==> config.mk <==
export PLATFORM = ihp-sg13g2
export DESIGN_NAME = alu8_cmd_issuer
export DESIGN_NICKNAME = d
export VERILOG_FILES = /design/src/rtl/alu8_pkg.sv /design/src/rtl/alu8_cmd_issuer_sync_fifo.sv /design/src/rtl/alu8_cmd_issuer.sv
export SDC_FILE = /design/constraint.sdc
export NUM_CORES = 1
export LEC_CHECK = 0
export ABC_AREA = 1
export BUFFER_PORTS_ARGS = -buffer_cell sg13g2_buf_4
export CAP_MARGIN = 10
export CELL_PAD_IN_SITES_DETAIL_PLACEMENT = 1
export CELL_PAD_IN_SITES_GLOBAL_PLACEMENT = 1
export CORE_MARGIN = 20
export CORE_UTILIZATION = 43
export DETAILED_ROUTE_END_ITERATION = 6
export GPL_ROUTABILITY_DRIVEN = 0
export GPL_TIMING_DRIVEN = 1
export PLACE_DENSITY_LB_ADDON = 0.1
export SLEW_MARGIN = 20
export SYNTH_ARGS = -nofsm -noshare
export SYNTH_HDL_FRONTEND = slang
export SYNTH_SLANG_ARGS = --single-unit
==> constraint.sdc <==
create_clock -name clk -period 0.85 [get_ports clk]
set_input_delay 0.17 -clock clk [delete_from_list [all_inputs] [get_ports clk]]
set_output_delay 0.17 -clock clk [all_outputs]
set_load 0.005 [all_outputs]
==> src/rtl/alu8_pkg.sv <==
`default_nettype none
// ============================================================================
// Module      : alu8_pkg
// Description : Opcodes, issuer FSM states and constants shared by the ALU8
//               command issuer and its sub-blocks.
// Revision    : 1.0 - initial release
// ============================================================================
package alu8_pkg;

    localparam logic [2:0] OP_ADD = 3'b000;
    localparam logic [2:0] OP_SUB = 3'b001;
    localparam logic [2:0] OP_MUL = 3'b010;
    localparam logic [2:0] OP_DIV = 3'b011;
    localparam logic [2:0] OP_NOP = 3'b111;

    localparam logic [7:0] DIV_ZERO_RESULT = 8'hFF;

    typedef enum logic [2:0] {
        IDLE    = 3'd0,
        ISSUE   = 3'd1,
        SETTLE  = 3'd2,
        CAPTURE = 3'd3,
        RESP    = 3'd4
    } state_t;

endpackage
`default_nettype wire

==> src/rtl/alu8_cmd_issuer_sync_fifo.sv <==
`default_nettype none
// ============================================================================
// Module      : sync_fifo
// Description : Single-clock FIFO with registered not-full flag and
//               combinational head read.
// Revision    : 1.0 - initial release
// ============================================================================
module sync_fifo #(
    parameter int WIDTH = 8,
    parameter int DEPTH = 4
) (
    input  logic             clk,
    input  logic             rst,
    input  logic             i_push,
    input  logic [WIDTH-1:0] i_data,
    input  logic             i_pop,
    output logic [WIDTH-1:0] o_data,
    output logic             o_empty,
    output logic             o_not_full
);

    localparam int AW = $clog2(DEPTH);
    localparam logic [AW:0] C_DEPTH = (AW + 1)'(DEPTH);

    logic [WIDTH-1:0] r_mem [DEPTH];
    logic [AW-1:0]    r_wr_ptr;
    logic [AW-1:0]    r_rd_ptr;
    logic [AW:0]      r_count;
    logic [AW:0]      w_count_nxt;
    logic             r_not_full;
    logic             w_do_push;
    logic             w_do_pop;

    // A pop in the same cycle frees the slot, so a push while full is legal
    assign w_do_pop  = i_pop && (r_count != '0);
    assign w_do_push = i_push && (r_not_full || w_do_pop);

    always_comb begin
        w_count_nxt = r_count;
        case ({w_do_push, w_do_pop})
            2'b10:   w_count_nxt = r_count + 1'b1;
            2'b01:   w_count_nxt = r_count - 1'b1;
            default: w_count_nxt = r_count;
        endcase
    end

    always_ff @(posedge clk) begin
        if (rst) begin
            r_wr_ptr   <= '0;
            r_rd_ptr   <= '0;
            r_count    <= '0;
            r_not_full <= 1'b1;
        end else begin
            if (w_do_push) r_wr_ptr <= r_wr_ptr + 1'b1;
            if (w_do_pop)  r_rd_ptr <= r_rd_ptr + 1'b1;
            r_count    <= w_count_nxt;
            r_not_full <= (w_count_nxt != C_DEPTH);
        end
    end

    always_ff @(posedge clk) begin
        if (w_do_push) r_mem[r_wr_ptr] <= i_data;
    end

    assign o_data     = r_mem[r_rd_ptr];
    assign o_empty    = (r_count == '0);
    assign o_not_full = r_not_full;

endmodule
`default_nettype wire

==> src/rtl/alu8_cmd_issuer.sv <==
`default_nettype none
// ============================================================================
// Module      : alu8_cmd_issuer
// Description : Queues ALU8 commands, drives operands for a settle window and
//               returns the captured result with tag and divide-by-zero flag.
// Revision    : 1.0 - initial release
// ============================================================================
module alu8_cmd_issuer
    import alu8_pkg::*;
#(
    parameter int FIFO_DEPTH    = 4,
    parameter int SETTLE_CYCLES = 1,
    parameter int TAG_W         = 4
) (
    input  logic             clk,
    input  logic             rst,
    input  logic             cmd_valid,
    output logic             cmd_ready,
    input  logic [7:0]       cmd_a,
    input  logic [7:0]       cmd_b,
    input  logic [2:0]       cmd_op,
    input  logic [TAG_W-1:0] cmd_tag,
    output logic [7:0]       alu_a,
    output logic [7:0]       alu_b,
    output logic [2:0]       alu_op,
    input  logic [7:0]       alu_result,
    output logic             rsp_valid,
    input  logic             rsp_ready,
    output logic [7:0]       rsp_data,
    output logic [TAG_W-1:0] rsp_tag,
    output logic             rsp_err,
    output logic             busy
);

    localparam int FIFO_W = 8 + 8 + 3 + TAG_W;
    localparam int CNT_W  = $clog2(SETTLE_CYCLES) + 1;
    localparam logic [CNT_W-1:0] C_SETTLE_LOAD = CNT_W'(SETTLE_CYCLES - 1);

    state_t              r_state;
    state_t              w_state_nxt;
    logic                w_pop;
    logic                w_push;
    logic                w_fifo_empty;
    logic                w_fifo_not_full;
    logic [FIFO_W-1:0]   w_fifo_rdata;

    logic [7:0]          r_op_a;
    logic [7:0]          r_op_b;
    logic [2:0]          r_op_op;
    logic [TAG_W-1:0]    r_op_tag;
    logic [CNT_W-1:0]    r_settle_cnt;

    logic [7:0]          r_alu_a;
    logic [7:0]          r_alu_b;
    logic [2:0]          r_alu_op;
    logic                r_rsp_valid;
    logic [7:0]          r_rsp_data;
    logic [TAG_W-1:0]    r_rsp_tag;
    logic                r_rsp_err;

    assign w_push = cmd_valid && w_fifo_not_full;

    sync_fifo #(
        .WIDTH (FIFO_W),
        .DEPTH (FIFO_DEPTH)
    ) u_cmd_fifo (
        .clk        (clk),
        .rst        (rst),
        .i_push     (w_push),
        .i_data     ({cmd_a, cmd_b, cmd_op, cmd_tag}),
        .i_pop      (w_pop),
        .o_data     (w_fifo_rdata),
        .o_empty    (w_fifo_empty),
        .o_not_full (w_fifo_not_full)
    );

    always_ff @(posedge clk) begin
        if (rst) r_state <= IDLE;
        else     r_state <= w_state_nxt;
    end

    always_comb begin
        w_state_nxt = r_state;
        w_pop       = 1'b0;
        case (r_state)
            IDLE: begin
                if (!w_fifo_empty) begin
                    w_pop       = 1'b1;
                    w_state_nxt = ISSUE;
                end
            end
            ISSUE:   w_state_nxt = SETTLE;
            SETTLE:  if (r_settle_cnt == '0) w_state_nxt = CAPTURE;
            CAPTURE: w_state_nxt = RESP;
            RESP:    if (rsp_ready) w_state_nxt = IDLE;
            default: w_state_nxt = IDLE;
        endcase
    end

    // Operands stay on the ALU between commands; only reset parks it on NOP
    always_ff @(posedge clk) begin
        if (rst) begin
            r_op_a       <= '0;
            r_op_b       <= '0;
            r_op_op      <= '0;
            r_op_tag     <= '0;
            r_settle_cnt <= '0;
            r_alu_a      <= '0;
            r_alu_b      <= '0;
            r_alu_op     <= OP_NOP;
            r_rsp_valid  <= 1'b0;
            r_rsp_data   <= '0;
            r_rsp_tag    <= '0;
            r_rsp_err    <= 1'b0;
        end else begin
            if (w_pop) {r_op_a, r_op_b, r_op_op, r_op_tag} <= w_fifo_rdata;
            case (r_state)
                ISSUE: begin
                    r_alu_a      <= r_op_a;
                    r_alu_b      <= r_op_b;
                    r_alu_op     <= r_op_op;
                    r_settle_cnt <= C_SETTLE_LOAD;
                end
                SETTLE: begin
                    if (r_settle_cnt != '0) r_settle_cnt <= r_settle_cnt - 1'b1;
                end
                CAPTURE: begin
                    r_rsp_data  <= alu_result;
                    r_rsp_tag   <= r_op_tag;
                    r_rsp_err   <= (r_op_op == OP_DIV) && (r_op_b == 8'h00);
                    r_rsp_valid <= 1'b1;
                end
                RESP: begin
                    if (rsp_ready) r_rsp_valid <= 1'b0;
                end
                default: ;
            endcase
        end
    end

    assign cmd_ready = w_fifo_not_full;
    assign alu_a     = r_alu_a;
    assign alu_b     = r_alu_b;
    assign alu_op    = r_alu_op;
    assign rsp_valid = r_rsp_valid;
    assign rsp_data  = r_rsp_data;
    assign rsp_tag   = r_rsp_tag;
    assign rsp_err   = r_rsp_err;
    assign busy      = (r_state != IDLE) || !w_fifo_empty;

endmodule
`default_nettype wire

==> ihp-sg13g2_excerpts/config.mk <==
# Some lines of ihp-sg13g2/config.mk
# A value set with ?= is a default, which the design's own settings replace.
export DONT_USE_CELLS += \
sg13g2_lgcp_1 \
sg13g2_sighold \
sg13g2_slgcp_1 \
sg13g2_dfrbp_2
export CORE_MARGIN ?= 17.5
export PLACE_DENSITY ?= 0.65
export MIN_ROUTING_LAYER    ?= Metal2
export MAX_ROUTING_LAYER    ?= Metal5
==> ihp-sg13g2_excerpts/tech.lef <==
# Some lines of ihp-sg13g2/lef/sg13g2_tech.lef
LAYER Metal1
  TYPE ROUTING ;
  DIRECTION HORIZONTAL ;
  PITCH 0.42 ;
  WIDTH 0.16 ;
END Metal1
LAYER Metal2
  TYPE ROUTING ;
  DIRECTION VERTICAL ;
  PITCH 0.48 ;
  WIDTH 0.20 ;
END Metal2
LAYER Metal3
  TYPE ROUTING ;
  DIRECTION HORIZONTAL ;
  PITCH 0.42 ;
  WIDTH 0.20 ;
END Metal3
LAYER Metal4
  TYPE ROUTING ;
  DIRECTION VERTICAL ;
  PITCH 0.48 ;
  WIDTH 0.20 ;
END Metal4
LAYER Metal5
  TYPE ROUTING ;
  DIRECTION HORIZONTAL ;
  PITCH 0.42 ;
  WIDTH 0.20 ;
END Metal5
# Some lines of ihp-sg13g2/lef/sg13g2_stdcell.lef
SITE CoreSite
  CLASS CORE ;
  SIZE 0.48 BY 3.78 ;
END CoreSite
==> ihp-sg13g2_excerpts/setRC.tcl <==
# Some lines of ihp-sg13g2/setRC.tcl
# kohm/um and pF/um, for estimates until the routed wires are extracted.
set_layer_rc -layer Metal2 -resistance 2.53519E-03 -capacitance 1.69121E-04
set_layer_rc -layer Metal3 -resistance 1.54329E-03 -capacitance 1.82832E-04
set_layer_rc -layer Metal4 -resistance 6.31424E-04 -capacitance 1.66454E-04
set_layer_rc -layer Metal5 -resistance 6.84051E-04 -capacitance 8.57431E-05
set_wire_rc -signal -resistance 2.07259E-03 -capacitance 1.73072E-04
set_wire_rc -clock -resistance 2.48603E-03 -capacitance 1.44812E-04
==> ihp-sg13g2_excerpts/cells.lib <==
/* Excerpt of the cell library that the flow read, with its values unchanged. It holds, for a
   selection of cell families, the type with the most total area after synthesis of the first run.
   Some cells of the worst setup path after synthesis of the first run are included. Some of that
   path's arcs have their delay table, with only the index points near the path's slews and loads.
   Of an arc's conditions, only those that set its delay on the path are kept. Further tables are
   examples, with their first few index points only. Other cells, attributes and tables are omitted.
   */
/* ihp-sg13g2/lib/sg13g2_stdcell_typ_1p20V_25C.lib */
library (sg13g2_stdcell_typ_1p20V_25C) {
  delay_model : table_lookup;
  capacitive_load_unit (1,pf);
  leakage_power_unit : "1pW";
  time_unit : "1ns";
  voltage_unit : "1V";
  nom_temperature : 25;
  nom_voltage : 1.2;
  operating_conditions (sg13g2_stdcell_typ_1p20V_25C) {
    process : 1;
    temperature : 25;
    voltage : 1.2;
  }
  power_lut_template (POWER_7x7ds1) {
    variable_1 : input_transition_time;
    variable_2 : total_output_net_capacitance;
  }
  lu_table_template (TIMING_DELAY_7x7ds1) {
    variable_1 : input_net_transition;
    variable_2 : total_output_net_capacitance;
  }
  power_lut_template (passive_POWER_7x1ds1) {
    variable_1 : input_transition_time;
  }
  cell (sg13g2_a21oi_1) {
    area : 9.072;
    cell_leakage_power : 114.477;
    pin (Y) {
      direction : "output";
      function : "!((A1*A2)+B1)";
      timing () {
        related_pin : "A1";
        timing_sense : negative_unate;
        timing_type : combinational;
        cell_fall (TIMING_DELAY_7x7ds1) {
          index_1 ("0.0186, 0.0966, 0.174");
          index_2 ("0.001, 0.0234");
          values ( \
            "0.0394872, 0.134277", \
            "0.0686326, 0.176287", \
            "0.0868663, 0.213236" \
          );
        }
      }
    }
    pin (A1) {
      direction : "input";
      capacitance : 0.00301392;
    }
    pin (A2) {
      direction : "input";
      capacitance : 0.00304949;
    }
    pin (B1) {
      direction : "input";
      capacitance : 0.00287829;
    }
  }
  cell (sg13g2_a22oi_1) {
    area : 10.8486;
    pin (Y) {
      direction : "output";
      function : "!((A1*A2)+(B1*B2))";
      timing () {
        related_pin : "B2";
        timing_sense : negative_unate;
        timing_type : combinational;
        when : "(A1 * !A2)";
        cell_rise (TIMING_DELAY_7x7ds1) {
          index_1 ("0.0186, 0.0966");
          index_2 ("0.001, 0.0234");
          values ( \
            "0.0488768, 0.181292", \
            "0.0767183, 0.216653" \
          );
        }
      }
    }
    pin (A1) {
      direction : "input";
      capacitance : 0.00310361;
    }
    pin (A2) {
      direction : "input";
      capacitance : 0.00309569;
    }
    pin (B1) {
      direction : "input";
      capacitance : 0.00303787;
    }
    pin (B2) {
      direction : "input";
      capacitance : 0.00301539;
    }
  }
  cell (sg13g2_buf_1) {
    area : 7.2576;
    pin (X) {
      direction : "output";
      function : "A";
      timing () {
        related_pin : "A";
        timing_sense : positive_unate;
        timing_type : combinational;
        cell_rise (TIMING_DELAY_7x7ds1) {
          index_1 ("0.0186, 0.0966");
          index_2 ("0.001, 0.0234, 0.039");
          values ( \
            "0.0497009, 0.115315, 0.158891", \
            "0.0829743, 0.149228, 0.192875" \
          );
        }
      }
    }
    pin (A) {
      direction : "input";
      capacitance : 0.00226339;
    }
  }
  cell (sg13g2_buf_2) {
    area : 9.072;
    pin (X) {
      direction : "output";
      function : "A";
      timing () {
        related_pin : "A";
        timing_sense : positive_unate;
        timing_type : combinational;
        cell_rise (TIMING_DELAY_7x7ds1) {
          index_1 ("0.0186, 0.0966, 0.174");
          index_2 ("0.001, 0.0468");
          values ( \
            "0.0560683, 0.126202", \
            "0.0935084, 0.164723", \
            "0.117733, 0.190429" \
          );
        }
      }
    }
    pin (A) {
      direction : "input";
      capacitance : 0.00261926;
    }
  }
  cell (sg13g2_dfrbpq_1) {
    area : 48.9888;
    cell_leakage_power : 510.516;
    pin (Q) {
      direction : "output";
      function : "IQ";
      timing () {
        related_pin : "CLK";
        timing_sense : non_unate;
        timing_type : rising_edge;
        cell_rise (TIMING_DELAY_7x7ds1) {
          index_1 ("0.0186, 0.0966, 0.174");
          index_2 ("0.001, 0.0234");
          values ( \
            "0.156312, 0.221556", \
            "0.193883, 0.259702", \
            "0.219552, 0.28525" \
          );
        }
      }
    }
    pin (CLK) {
      direction : "input";
      capacitance : 0.00276968;
      internal_power () {
        rise_power (passive_POWER_7x1ds1) {
          index_1 ("0.0186, 0.0966");
          values ( \
            "0.0110468, 0.0106605" \
          );
        }
      }
    }
    pin (D) {
      direction : "input";
      capacitance : 0.00141962;
    }
    pin (RESET_B) {
      direction : "input";
      capacitance : 0.00508666;
    }
    ff (IQ,IQN) {
      clear : "RESET_B'";
      clocked_on : "CLK";
      next_state : "D";
    }
  }
  cell (sg13g2_mux2_1) {
    area : 18.144;
    pin (X) {
      direction : "output";
      function : "(!S*A0)+(S*A1)";
      timing () {
        related_pin : "S";
        timing_sense : negative_unate;
        timing_type : combinational;
        when : "(A0 * !A1)";
        cell_fall (TIMING_DELAY_7x7ds1) {
          index_1 ("0.0966, 0.174, 0.3294");
          index_2 ("0.001, 0.0234");
          values ( \
            "0.171992, 0.237997", \
            "0.193266, 0.259153", \
            "0.223782, 0.289763" \
          );
        }
      }
    }
    pin (A0) {
      direction : "input";
      capacitance : 0.00278055;
    }
    pin (A1) {
      direction : "input";
      capacitance : 0.00288461;
    }
    pin (S) {
      direction : "input";
      capacitance : 0.00505031;
    }
  }
  cell (sg13g2_nand2_1) {
    area : 7.2576;
    cell_leakage_power : 81.2456;
    pin (Y) {
      direction : "output";
      function : "!(A*B)";
    }
    pin (A) {
      direction : "input";
      capacitance : 0.00288593;
    }
    pin (B) {
      direction : "input";
      capacitance : 0.00297812;
    }
  }
  cell (sg13g2_o21ai_1) {
    area : 9.072;
    cell_leakage_power : 126.64;
    pin (Y) {
      direction : "output";
      function : "!((A1+A2)*B1)";
      internal_power () {
        related_pin : "B1";
        rise_power (POWER_7x7ds1) {
          index_1 ("0.0186, 0.0966, 0.174");
          index_2 ("0.001, 0.0234");
          values ( \
            "0.00172614, 0.00224959", \
            "0.00156982, 0.00200902", \
            "0.00172095, 0.00186158" \
          );
        }
      }
    }
    pin (A1) {
      direction : "input";
      capacitance : 0.00337155;
    }
    pin (A2) {
      direction : "input";
      capacitance : 0.0033406;
    }
    pin (B1) {
      direction : "input";
      capacitance : 0.00320963;
    }
  }
}
Cells and area after synthesis of the first run, for the excerpt's cell types:

Cells by type
* dfrbpq_1: count 159, area 7789.2 um^2
* o21ai_1: count 148, area 1342.7 um^2
* nand2_1: count 108, area 783.8 um^2
* a21oi_1: count 81, area 734.8 um^2
* mux2_1: count 23, area 417.3 um^2
* a22oi_1: count 23, area 249.5 um^2
* buf_1: count 24, area 174.2 um^2
* buf_2: count 19, area 172.4 um^2
* types not in the excerpt (18): count 165, area 1251.9 um^2
* all cells: count 750, area 12915.8 um^2

Cell delays on the worst setup path before layout of the first run:

OpenSTA, ideal clock, no wires.

* path type: register to register
* clock arrival at the launching flip-flop: 0.0000 ns

Arcs
* dfrbpq_1: pins CLK to Q, edges rise to rise, slew at the input 0.0000 ns, fanout 1, load 0.0023 pF, arc delay 0.1511 ns
* buf_1: pins A to X, edges rise to rise, slew at the input 0.0221 ns, fanout 3, load 0.0079 pF, arc delay 0.0714 ns
* buf_2: pins A to X, edges rise to rise, slew at the input 0.0422 ns, fanout 10, load 0.0433 pF, arc delay 0.1325 ns
* buf_2: pins A to X, edges rise to rise, slew at the input 0.0975 ns, fanout 10, load 0.0432 pF, arc delay 0.1594 ns
* mux2_1: pins S to X, edges rise to fall, slew at the input 0.0977 ns, fanout 1, load 0.0030 pF, arc delay 0.1780 ns
* a22oi_1: pins B2 to Y, edges fall to rise, slew at the input 0.0353 ns, fanout 1, load 0.0030 pF, arc delay 0.0667 ns
* a21oi_1: pins A1 to Y, edges rise to fall, slew at the input 0.0760 ns, fanout 1, load 0.0014 pF, arc delay 0.0630 ns

* data arrival time: 0.8220 ns
* data required time: 0.7250 ns
* path slack: -0.0969 ns

==> results.ini, run 1 <==
[job]
cap_violations=0

[power]
p_per_area_nw_per_um2=1748
totalPowerFinal_uw=34660
p_leak_uw=0.6524
vdd_ir_drop_max_mv=18.95

[yosys]
ys_seq_area_share_pct=60.31
syn_inst=750
ys_warn_count=1
syn_avg_cell_area_sq_um=17.22
syn_area_sq_um=12920
synth_seq_cells=159
synth_cell_types=26

[detailed_routing]
drt-wirelength-per-cell_um=27.42
drtPass1Iterations=4
totalWireLength_um=33120
wl_metal4_um=661
vias=6555
viasPerCell=5.426
ant_nets=0
drc=0
dr.first_iter.drc_count=287
route.metal3.wl_um=13060
drt-metal2-wl_um=19400

[worst_setup_path]
worstPathCellList=nor3_2, buf_2, nand2_2, inv_4, nand3_1, nand3_1, nand2_2, nor2b_2, nand3_1
critPathRequiredTime_ps=1100
start_kind=register
critPathMaxStageDelay_ps=190
crit_type=register to register
slowest_stage=dfrbpq_2
crit_top_cell=nand3_1
critPathBufInv=2
crit_fanout=5
end_kind=register
crit_family=simple AND/OR/NAND/NOR gates
arrival_ps=1440

[outcome]
outcome=complete, but fails checks
violations=fanout limit, setup timing

[clock_tree]
clk_latency_ps=370
cts_root_buf=buf_8
cts_tree=built
clockBufferDepth=3
cts_num_sinks=159
htreeDepth=5
clkTransAtPathRegs_ps=30
numCtsBuffers=49

[die]
n_tap_cell=0
die_y_um=213.3
dieArea_sq_um=45500
core-area_sq_um=29390
start_util_pct=43.94
die_x_um=213.3
io_pins=70
rows=45

[place]
io_buffers=69
place_area_sq_um=16220
dp_slack_ps=-253.7
dp_hpwl_um=21360

[global_route]
grt_usage_pct=8.956
grt_max_degree=17
antenna_found_initial=0
grt_overflow_total=0
grt_pass1_vias=6929
grt_first_pass_wirelength_um=47220

[sta]
relSlewSlack_pct=92.19
grt_setup_unrepaired=true
setup_ws_ps=-344.5
final.setup_skew_ps=7.208
worst_pin_slew_ps=195.9
period_share_pct=140.5
setup_viol_count_final=160
slew_viol_final=0
drv_fanout=1
period_needed_ps=1195
finalHoldViolCount=0
clock.fmax_ghz=0.8371

[final_layout]
nNetsFinal=1243
drive_gt1_share_pct=25.50
stdcell_area_sq_um=19830
flow.area_growth_from_synthesis_pct=53.50
insertedDiodeCount=0
post-route-util_pct=67.46

[hold_path]
hp-class=input pin to register

[timing repair]
item,in CTS,in global routing
cloned,0,0
hold endpoints to repair,33,0
setup endpoints to repair,173,192
hold buffers,32,0
setup buffers,34,32
gates resized for setup,82,93
pin swaps,21,21
[final timing paths]
| kind | cells past startpoint | end | slack [ps] | start |
|---|---|---|---|---|
| setup / recovery | 9 | u_cmd_fifo.o_not_full | -340 | r_state[2] |
| hold / removal | 4 | r_state[2] | 50 | rsp_ready |
| setup reg to reg | 9 | u_cmd_fifo.o_not_full | -340 | r_state[2] |
| hold reg to reg | 2 | u_cmd_fifo.r_mem[3][4] | 290 | u_cmd_fifo.r_mem[3][4] |
[sequential cells by signal, summed over array words and instances (netlist names), 2 cells and up]
name / cells
u_cmd_fifo.r_count: 3
u_cmd_fifo.r_rd_ptr: 2
r_op_op: 3
u_cmd_fifo.r_wr_ptr: 2
alu_op: 3
alu_b: 8
r_op_a: 8
u_cmd_fifo.r_mem: 92
rsp_data: 8
r_state: 3
r_op_tag: 4
alu_a: 8
r_op_b: 8
rsp_tag: 4
[routing by layer]
layer	vias up	global-route usage [%]	part of all wire (%)
Metal2	3081	23.89	59
Metal1	3390	-	-
Metal3	84	13.09	39
Metal4	0	0.08833	2.0
Metal5	-	0	0
[kinds of logic (layout without fill, tap and decap cells)]
family                 count (synthesis)  count (layout)  share of synthesized area [%]
AO/OA/AOI/OAI                        252             252                          18.02
AND/OR/NAND/NOR                      171             171                          10.63
flip-flops                           159             159                          60.31
buffers and inverters                143             443                          7.642
multiplexers                          23              23                          3.231
other                                  1             159                        0.05619
XOR/XNOR                               1               1                         0.1124
[cell usage in the layout, fill, tap and decap left out, types with 5 or more instances in the layout]
cell,count
nand2_1,99
nor2_2,8
buf_8,89
buf_1,101
buf_16,29
o21ai_1,148
buf_2,30
nand2_2,12
nand2b_1,23
tiehi,159
dfrbpq_1,121
dlygate4sd3_1,32
mux2_1,23
nand3_1,10
inv_1,84
dfrbpq_2,38
a21oi_1,66
inv_2,5
nor3_2,5
a21oi_2,15
a22oi_1,23
buf_4,70
[metrics by stage]
stage	hold WS, ps	std cells	setup TNS (ps)
after detailed placement	279.8	1068	-25500
after CTS	4.996	1183	-20570
after floorplan	263.9	908	-102.4
after global placement	274.9	1068	-20030
final	50.67	1208	-24830
after global routing	46.62	1208	-34730
[worst reg2reg max path: stages (launching register included)]
cell,delay [ps]
dfrbpq_2,190
nor3_2,140
buf_2,130
nand2_2,120
inv_4,90
nand3_1,110
nand3_1,90
nand2_2,60
nor2b_2,60
nand3_1,70
[where the power goes]
part / internal, uW / switching [uW]
logic: 5900 / 4880
clock network: 5600 / 2580
registers: 14500 / 1190
[synth_stat cells]
cell	n	area, sq um
dfrbpq_1	159	7789
o21ai_1	148	1343
nand2_1	108	783.8
inv_1	90	489.9
a21oi_1	81	734.8
nand2b_1	25	226.8
buf_1	24	174.2
a22oi_1	23	249.5
mux2_1	23	417.3
buf_2	19	172.4
nand3_1	10	90.72
nor2_1	9	65.32
buf_4	8	116.1
nor3_1	5	45.36
nand2_2	3	32.66
nor4_1	3	32.66
nand3b_1	2	25.40
nand4_1	2	21.77
buf_8	1	23.59
inv_4	1	10.89
nor2_2	1	10.89
nor2b_1	1	9.072
nor2b_2	1	12.70
nor3_2	1	16.33
tiehi	1	7.258
xnor2_1	1	14.52
[layout make-up]
cell class                 instances  area, sq um
inverter                          91        528.0
clock buffer                      50         1511
sequential                       159         7858
clock inverter                     1        5.443
timing repair buffer             301         4447
tie                              159         1154
fill                            1786         9566
multi-input combinational        447         4324
Power figures use the tool's default switching activity.
==> run 2: changes to the inputs <==
--- a/config.mk
+++ b/config.mk
@@ -11,7 +11,7 @@
 export CELL_PAD_IN_SITES_DETAIL_PLACEMENT = 1
 export CELL_PAD_IN_SITES_GLOBAL_PLACEMENT = 1
 export CORE_MARGIN = 20
-export CORE_UTILIZATION = 43
+export CORE_UTILIZATION = 47
 export DETAILED_ROUTE_END_ITERATION = 6
 export GPL_ROUTABILITY_DRIVEN = 0
 export GPL_TIMING_DRIVEN = 1
==> constraint.sdc (replaced) <==
create_clock -name clk -period 1.3 [get_ports clk]
set_input_delay 0.26 -clock clk [delete_from_list [all_inputs] [get_ports clk]]
set_output_delay 0.26 -clock clk [all_outputs]
set_load 0.005 [all_outputs]
==> run 2 against run 1 <==
  * The flow finishes with violations (fanout limit)
  * Via count down 11%
  * Wire length fell by 18%
  * Total power decreased by 43%
  * Core utilization decreased by 4.8 points
  * Non-clock buffer count shrank 143
  * First-iteration DRC count decreased by 0.70%
  * Critical endpoint is now busy
  * Combinational power shrank 60%
  * Critical path depth is 5 lower
  * Clock power down 35%
  * Clock-buffer cell count down 1
  * Hold slack improved by 9.4 ps
==> results.ini, run 2 (synthesis results as in run 1) <==
[die]
die_y_um=205.8
start_util_pct=47.99
dieArea_sq_um=42350
rows=43
n_tap_cell=0
core-area_sq_um=26920
die_x_um=205.8
io_pins=70

[clock_tree]
htreeDepth=5
clockBufferDepth=3
cts_root_buf=buf_8
cts_num_sinks=159
clk_latency_ps=370
clkTransAtPathRegs_ps=20
numCtsBuffers=49
cts_hold_buffers=0
cts_tree=built

[place]
io_buffers=69
dp_hpwl_um=20090
place_area_sq_um=15300

[power]
p_leak_uw=0.6323
totalPowerFinal_uw=19800
p_per_area_nw_per_um2=1175
vdd_ir_drop_max_mv=15.30

[sta]
setup_viol_count_final=0
drv_fanout=1
period_needed_ps=1221
final.setup_skew_ps=4.166
period_share_pct=93.91
slew_viol_final=0
relSlewSlack_pct=89.94
finalHoldViolCount=0
grt_setup_unrepaired=true
clock.fmax_ghz=0.8191
worst_pin_slew_ps=252.3

[worst_setup_path]
crit_fanout=5
crit_type=register to primary output
start_kind=register
end_kind=primary output
critPathRequiredTime_ps=1040
arrival_ps=960

[global_route]
grt_first_pass_wirelength_um=42580
grt_pass1_vias=6246
grt_max_degree=17
grt_usage_pct=8.720
grt_overflow_total=0
antenna_found_initial=0

[final_layout]
multiInputGateArea_sq_um=4146
stdcell_area_sq_um=16850
largest_reg_flops=92
post-route-util_pct=62.62
regArea_sq_um=7793
regMostFlops=u_cmd_fifo.r_mem
layout_common_cells=tiehi (159), dfrbpq_1 (157), o21ai_1 (148)
flow.area_growth_from_synthesis_pct=30.48
fillers=1719
drive_gt1_share_pct=13.91
nNetsFinal=1100
insertedDiodeCount=0
mostFrequentLayoutCell=tiehi

[detailed_routing]
dr.first_iter.drc_count=285
ant_nets=0
drtPass1Iterations=6
vias=5853
totalWireLength_um=27070
viasPerCell=5.501
drc=0
drt-wirelength-per-cell_um=25.44

[outcome]
outcome=complete, but fails checks
violations=fanout limit

[job]
cap_violations=0

[hold_path]
hp-class=input pin to register

-- run 2: changes by cell type in the layout (fill, tap and decap cells not counted), moves of 20 or more --
cell / change
dfrbpq_1: +36
dfrbpq_2: -36
dlygate4sd3_1: -32
buf_1: -30
buf_2: -20
buf_8: -53
-- run 2: final cells by class --
class,instances,area share [%]
clock inverters,1,0.03230
repair buffers,158,10.39
tie cells,159,6.847
inverters,91,2.971
multi-input cells,447,24.60
flip-flops and latches,159,46.24
clock buffers,49,8.925
-- run 2: critical path, cell delays in order (launching register included) --
cell      delay [ps]
dfrbpq_2         210
nor2_2            80
nand2_2           80
nand2b_2         140
buf_4             90
-- run 2: what timing repair did --
item	in CTS	in global routing
endpoints found under the hold margin	0	0
setup endpoints to repair	1	3
pin swaps	1	0
gates cloned	0	0
setup buffers	2	2
resized for setup	1	5
-- run 2: metal layers --
layer / vias up / wire (um) / track usage, %
Metal4: 0 / 464 / 0.1060
Metal2: 2668 / 14950 / 22.64
Metal1: 3097 / - / -
Metal5: - / 0 / 0
Metal3: 88 / 11660 / 13.23
-- run 2: final timing paths --
check / from / to / slack (ps) / depth (start not counted)
max: u_cmd_fifo.r_count[0] / busy / 80 / 4
min: rst / rsp_err / 60 / 2
max reg2reg: r_state[1] / u_cmd_fifo.o_not_full / 110 / 9
min reg2reg: u_cmd_fifo.r_mem[3][22] / u_cmd_fifo.r_mem[3][22] / 290 / 2
-- run 2: power by group --
| part | switching [uW] | internal, uW | total, uW |
|---|---|---|---|
| Clock | 1670 | 3650 | 5320 |
| Sequential | 715 | 9430 | 10100 |
| Combinational | 2430 | 1910 | 4330 |
-- run 2: metrics by stage --
step	worst slack, ps	hold slack (ps)	setup TNS [ps]	instances
3_5_place_dp	77.82	280.5	0	1010
6_report	79.12	60.05	0	1064
4_1_cts	8.665	35.06	0	1062
3_3_place_gp	118.2	277.0	0	1010
2_1_floorplan	353.1	263.9	0	908
5_1_grt	-8.599	29.20	-10.74	1064
==> run 3: changes to the inputs <==
--- a/config.mk
+++ b/config.mk
@@ -8,10 +8,10 @@
 export ABC_AREA = 1
 export BUFFER_PORTS_ARGS = -buffer_cell sg13g2_buf_4
 export CAP_MARGIN = 10
-export CELL_PAD_IN_SITES_DETAIL_PLACEMENT = 1
+export CELL_PAD_IN_SITES_DETAIL_PLACEMENT = 0
 export CELL_PAD_IN_SITES_GLOBAL_PLACEMENT = 1
 export CORE_MARGIN = 20
-export CORE_UTILIZATION = 47
+export CORE_UTILIZATION = 45
 export DETAILED_ROUTE_END_ITERATION = 6
 export GPL_ROUTABILITY_DRIVEN = 0
 export GPL_TIMING_DRIVEN = 1
==> run 3 against run 2 <==
  * The flow still finishes with violations (fanout limit)
  * Via count down 4.0%
  * Sequential share of layout area down 0.37 points
  * Clock-buffer cell count unchanged
  * First-iteration DRC count down 28%
  * Sequential cell count unchanged
  * Final area up 0.84%
  * Cell count up 1.5%
  * Hold slack worse by 3.7 ps
  * Die area up 3.6%
  * Wire length down 13%
  * Register-to-register slack about the same
  * Total power down 0.47%
  * Largest power group unchanged
==> results.ini, run 3 (synthesis results as in run 1) <==
[outcome]
outcome=complete, but fails checks
violations=fanout limit

[detailed_routing]
wl_metal4_um=370
drt-metal2-wl_um=12410
dr.first_iter.drc_count=205
totalWireLength_um=23590
drt-wirelength-per-cell_um=21.85
drtPass1Iterations=4
viasPerCell=5.205
vias=5621
drc=0
ant_nets=0
route.metal3.wl_um=10810

[final_layout]
layout_common_cells=tiehi (159), dfrbpq_1 (156), o21ai_1 (148)
nNetsFinal=1116
largest_reg_flops=92
stdcell_area_sq_um=17000
insertedDiodeCount=0
final_cell_count_no_fill=1080
flow.area_growth_from_synthesis_pct=31.58
regMostFlops=u_cmd_fifo.r_mem
mostFrequentLayoutCell=tiehi
drive_gt1_share_pct=14.81

[worst_setup_path]
slowest_stage=dfrbpq_2
critPathMaxStageDelay_ps=190
start_kind=register
crit_type=register to primary output
arrival_ps=960
critPathRequiredTime_ps=1040
worstPathCellList=nor2_2, nand2_2, nand2b_2, buf_1, buf_4
end_kind=primary output
crit_fanout=4

[clock_tree]
cts_num_sinks=159
cts_root_buf=buf_8
htreeDepth=5
cts_tree=built
clkTransAtPathRegs_ps=20
clockBufferDepth=3
clk_latency_ps=370
numCtsBuffers=49

[sta]
grt_setup_unrepaired=true
setup_viol_count_final=0
slew_viol_final=0
clock.fmax_ghz=0.8230
worst_pin_slew_ps=257.9
setup_ws_ps=84.88
final.setup_skew_ps=5.188
period_needed_ps=1215
period_share_pct=93.47
relSlewSlack_pct=89.71
finalHoldViolCount=0
drv_fanout=1

[power]
vdd_ir_drop_max_mv=8.303
p_leak_uw=0.8024
p_per_area_nw_per_um2=1159
totalPowerFinal_uw=19710

[die]
n_tap_cell=0
rows=44
io_pins=70
core-area_sq_um=28100
start_util_pct=45.96
die_x_um=209.4
die_y_um=209.4
dieArea_sq_um=43860

[place]
dp.cells=1015
place_area_sq_um=15340
io_buffers=69
dp_slack_ps=60.51
dp_hpwl_um=18140

[global_route]
busiest_layer=Metal2
metal3_usage_pct=12.40
antenna_found_initial=0
grt_first_pass_wirelength_um=38310
gr-usage-metal2_pct=18.03
grt_overflow_total=0
grt_usage_pct=7.457
grt_max_degree=17
global_route.usage.metal4_pct=0
grt_pass1_vias=5987

[job]
cap_violations=0

[hold_path]
hp-class=input pin to register

==> run 3: where the power goes <==
group | internal [uW] | switching [uW] | total (uW)
clock network | 3650 | 1590 | 5240
logic | 2020 | 2340 | 4370
registers | 9430 | 666 | 10100
total | 15100 | 4600 | 19700
==> run 3: area by class of cell <==
| cell class | instances | area, sq um |
|---|---|---|
| Clock buffer | 49 | 1504 |
| Clock inverter | 1 | 5.443 |
| Fill cell | 1486 | 11110 |
| Inverter | 91 | 502.6 |
| Multi-Input combinational cell | 447 | 4157 |
| Sequential cell | 159 | 7795 |
| Tie cell | 159 | 1154 |
| Timing Repair Buffer | 174 | 1878 |
==> run 3: path summary, 6_finish.rpt <==
check / start / to / slack, ps / cells past startpoint
setup / recovery: u_cmd_fifo.r_count[0] / busy / 80 / 5
hold / removal: rst / rsp_err / 60 / 2
setup reg to reg: r_state[2] / r_op_b[6] / 110 / 8
hold reg to reg: u_cmd_fifo.r_mem[3][13] / u_cmd_fifo.r_mem[3][13] / 290 / 2
==> run 3: layer usage <==
layer   up-vias  share of wire, %
Metal4        4               1.6
Metal2     2422                53
Metal3       70                46
Metal5        -             0.025
Metal1     3125                 -
==> run 3: what timing repair did <==
item                       CTS  global route
hold buffers                 0             0
gates resized for setup      1            10
pin swaps                    1             2
setup buffers               10             6
setup endpoints to repair    1             2
==> run 3: through the flow <==
stage / TNS, ps / hold WS (ps) / utilization (%)
after detailed placement: 0 / 279.1 / 54.59
after global routing: -15.04 / 30.28 / 60.48
after global placement: 0 / 274.9 / 54.59
after floorplan: 0 / 263.9 / -
final: 0 / 56.38 / 60.48
after CTS: 0 / 20.31 / 60.23
==> run 3: critical path, delay by kind of cell, from the launching register on <==
| kind | cells | cell delay, ps |
|---|---|---|
| buffers and inverters | 2 | 150 |
| DFF | 1 | 190 |
| and+or+nand+nor | 3 | 240 |
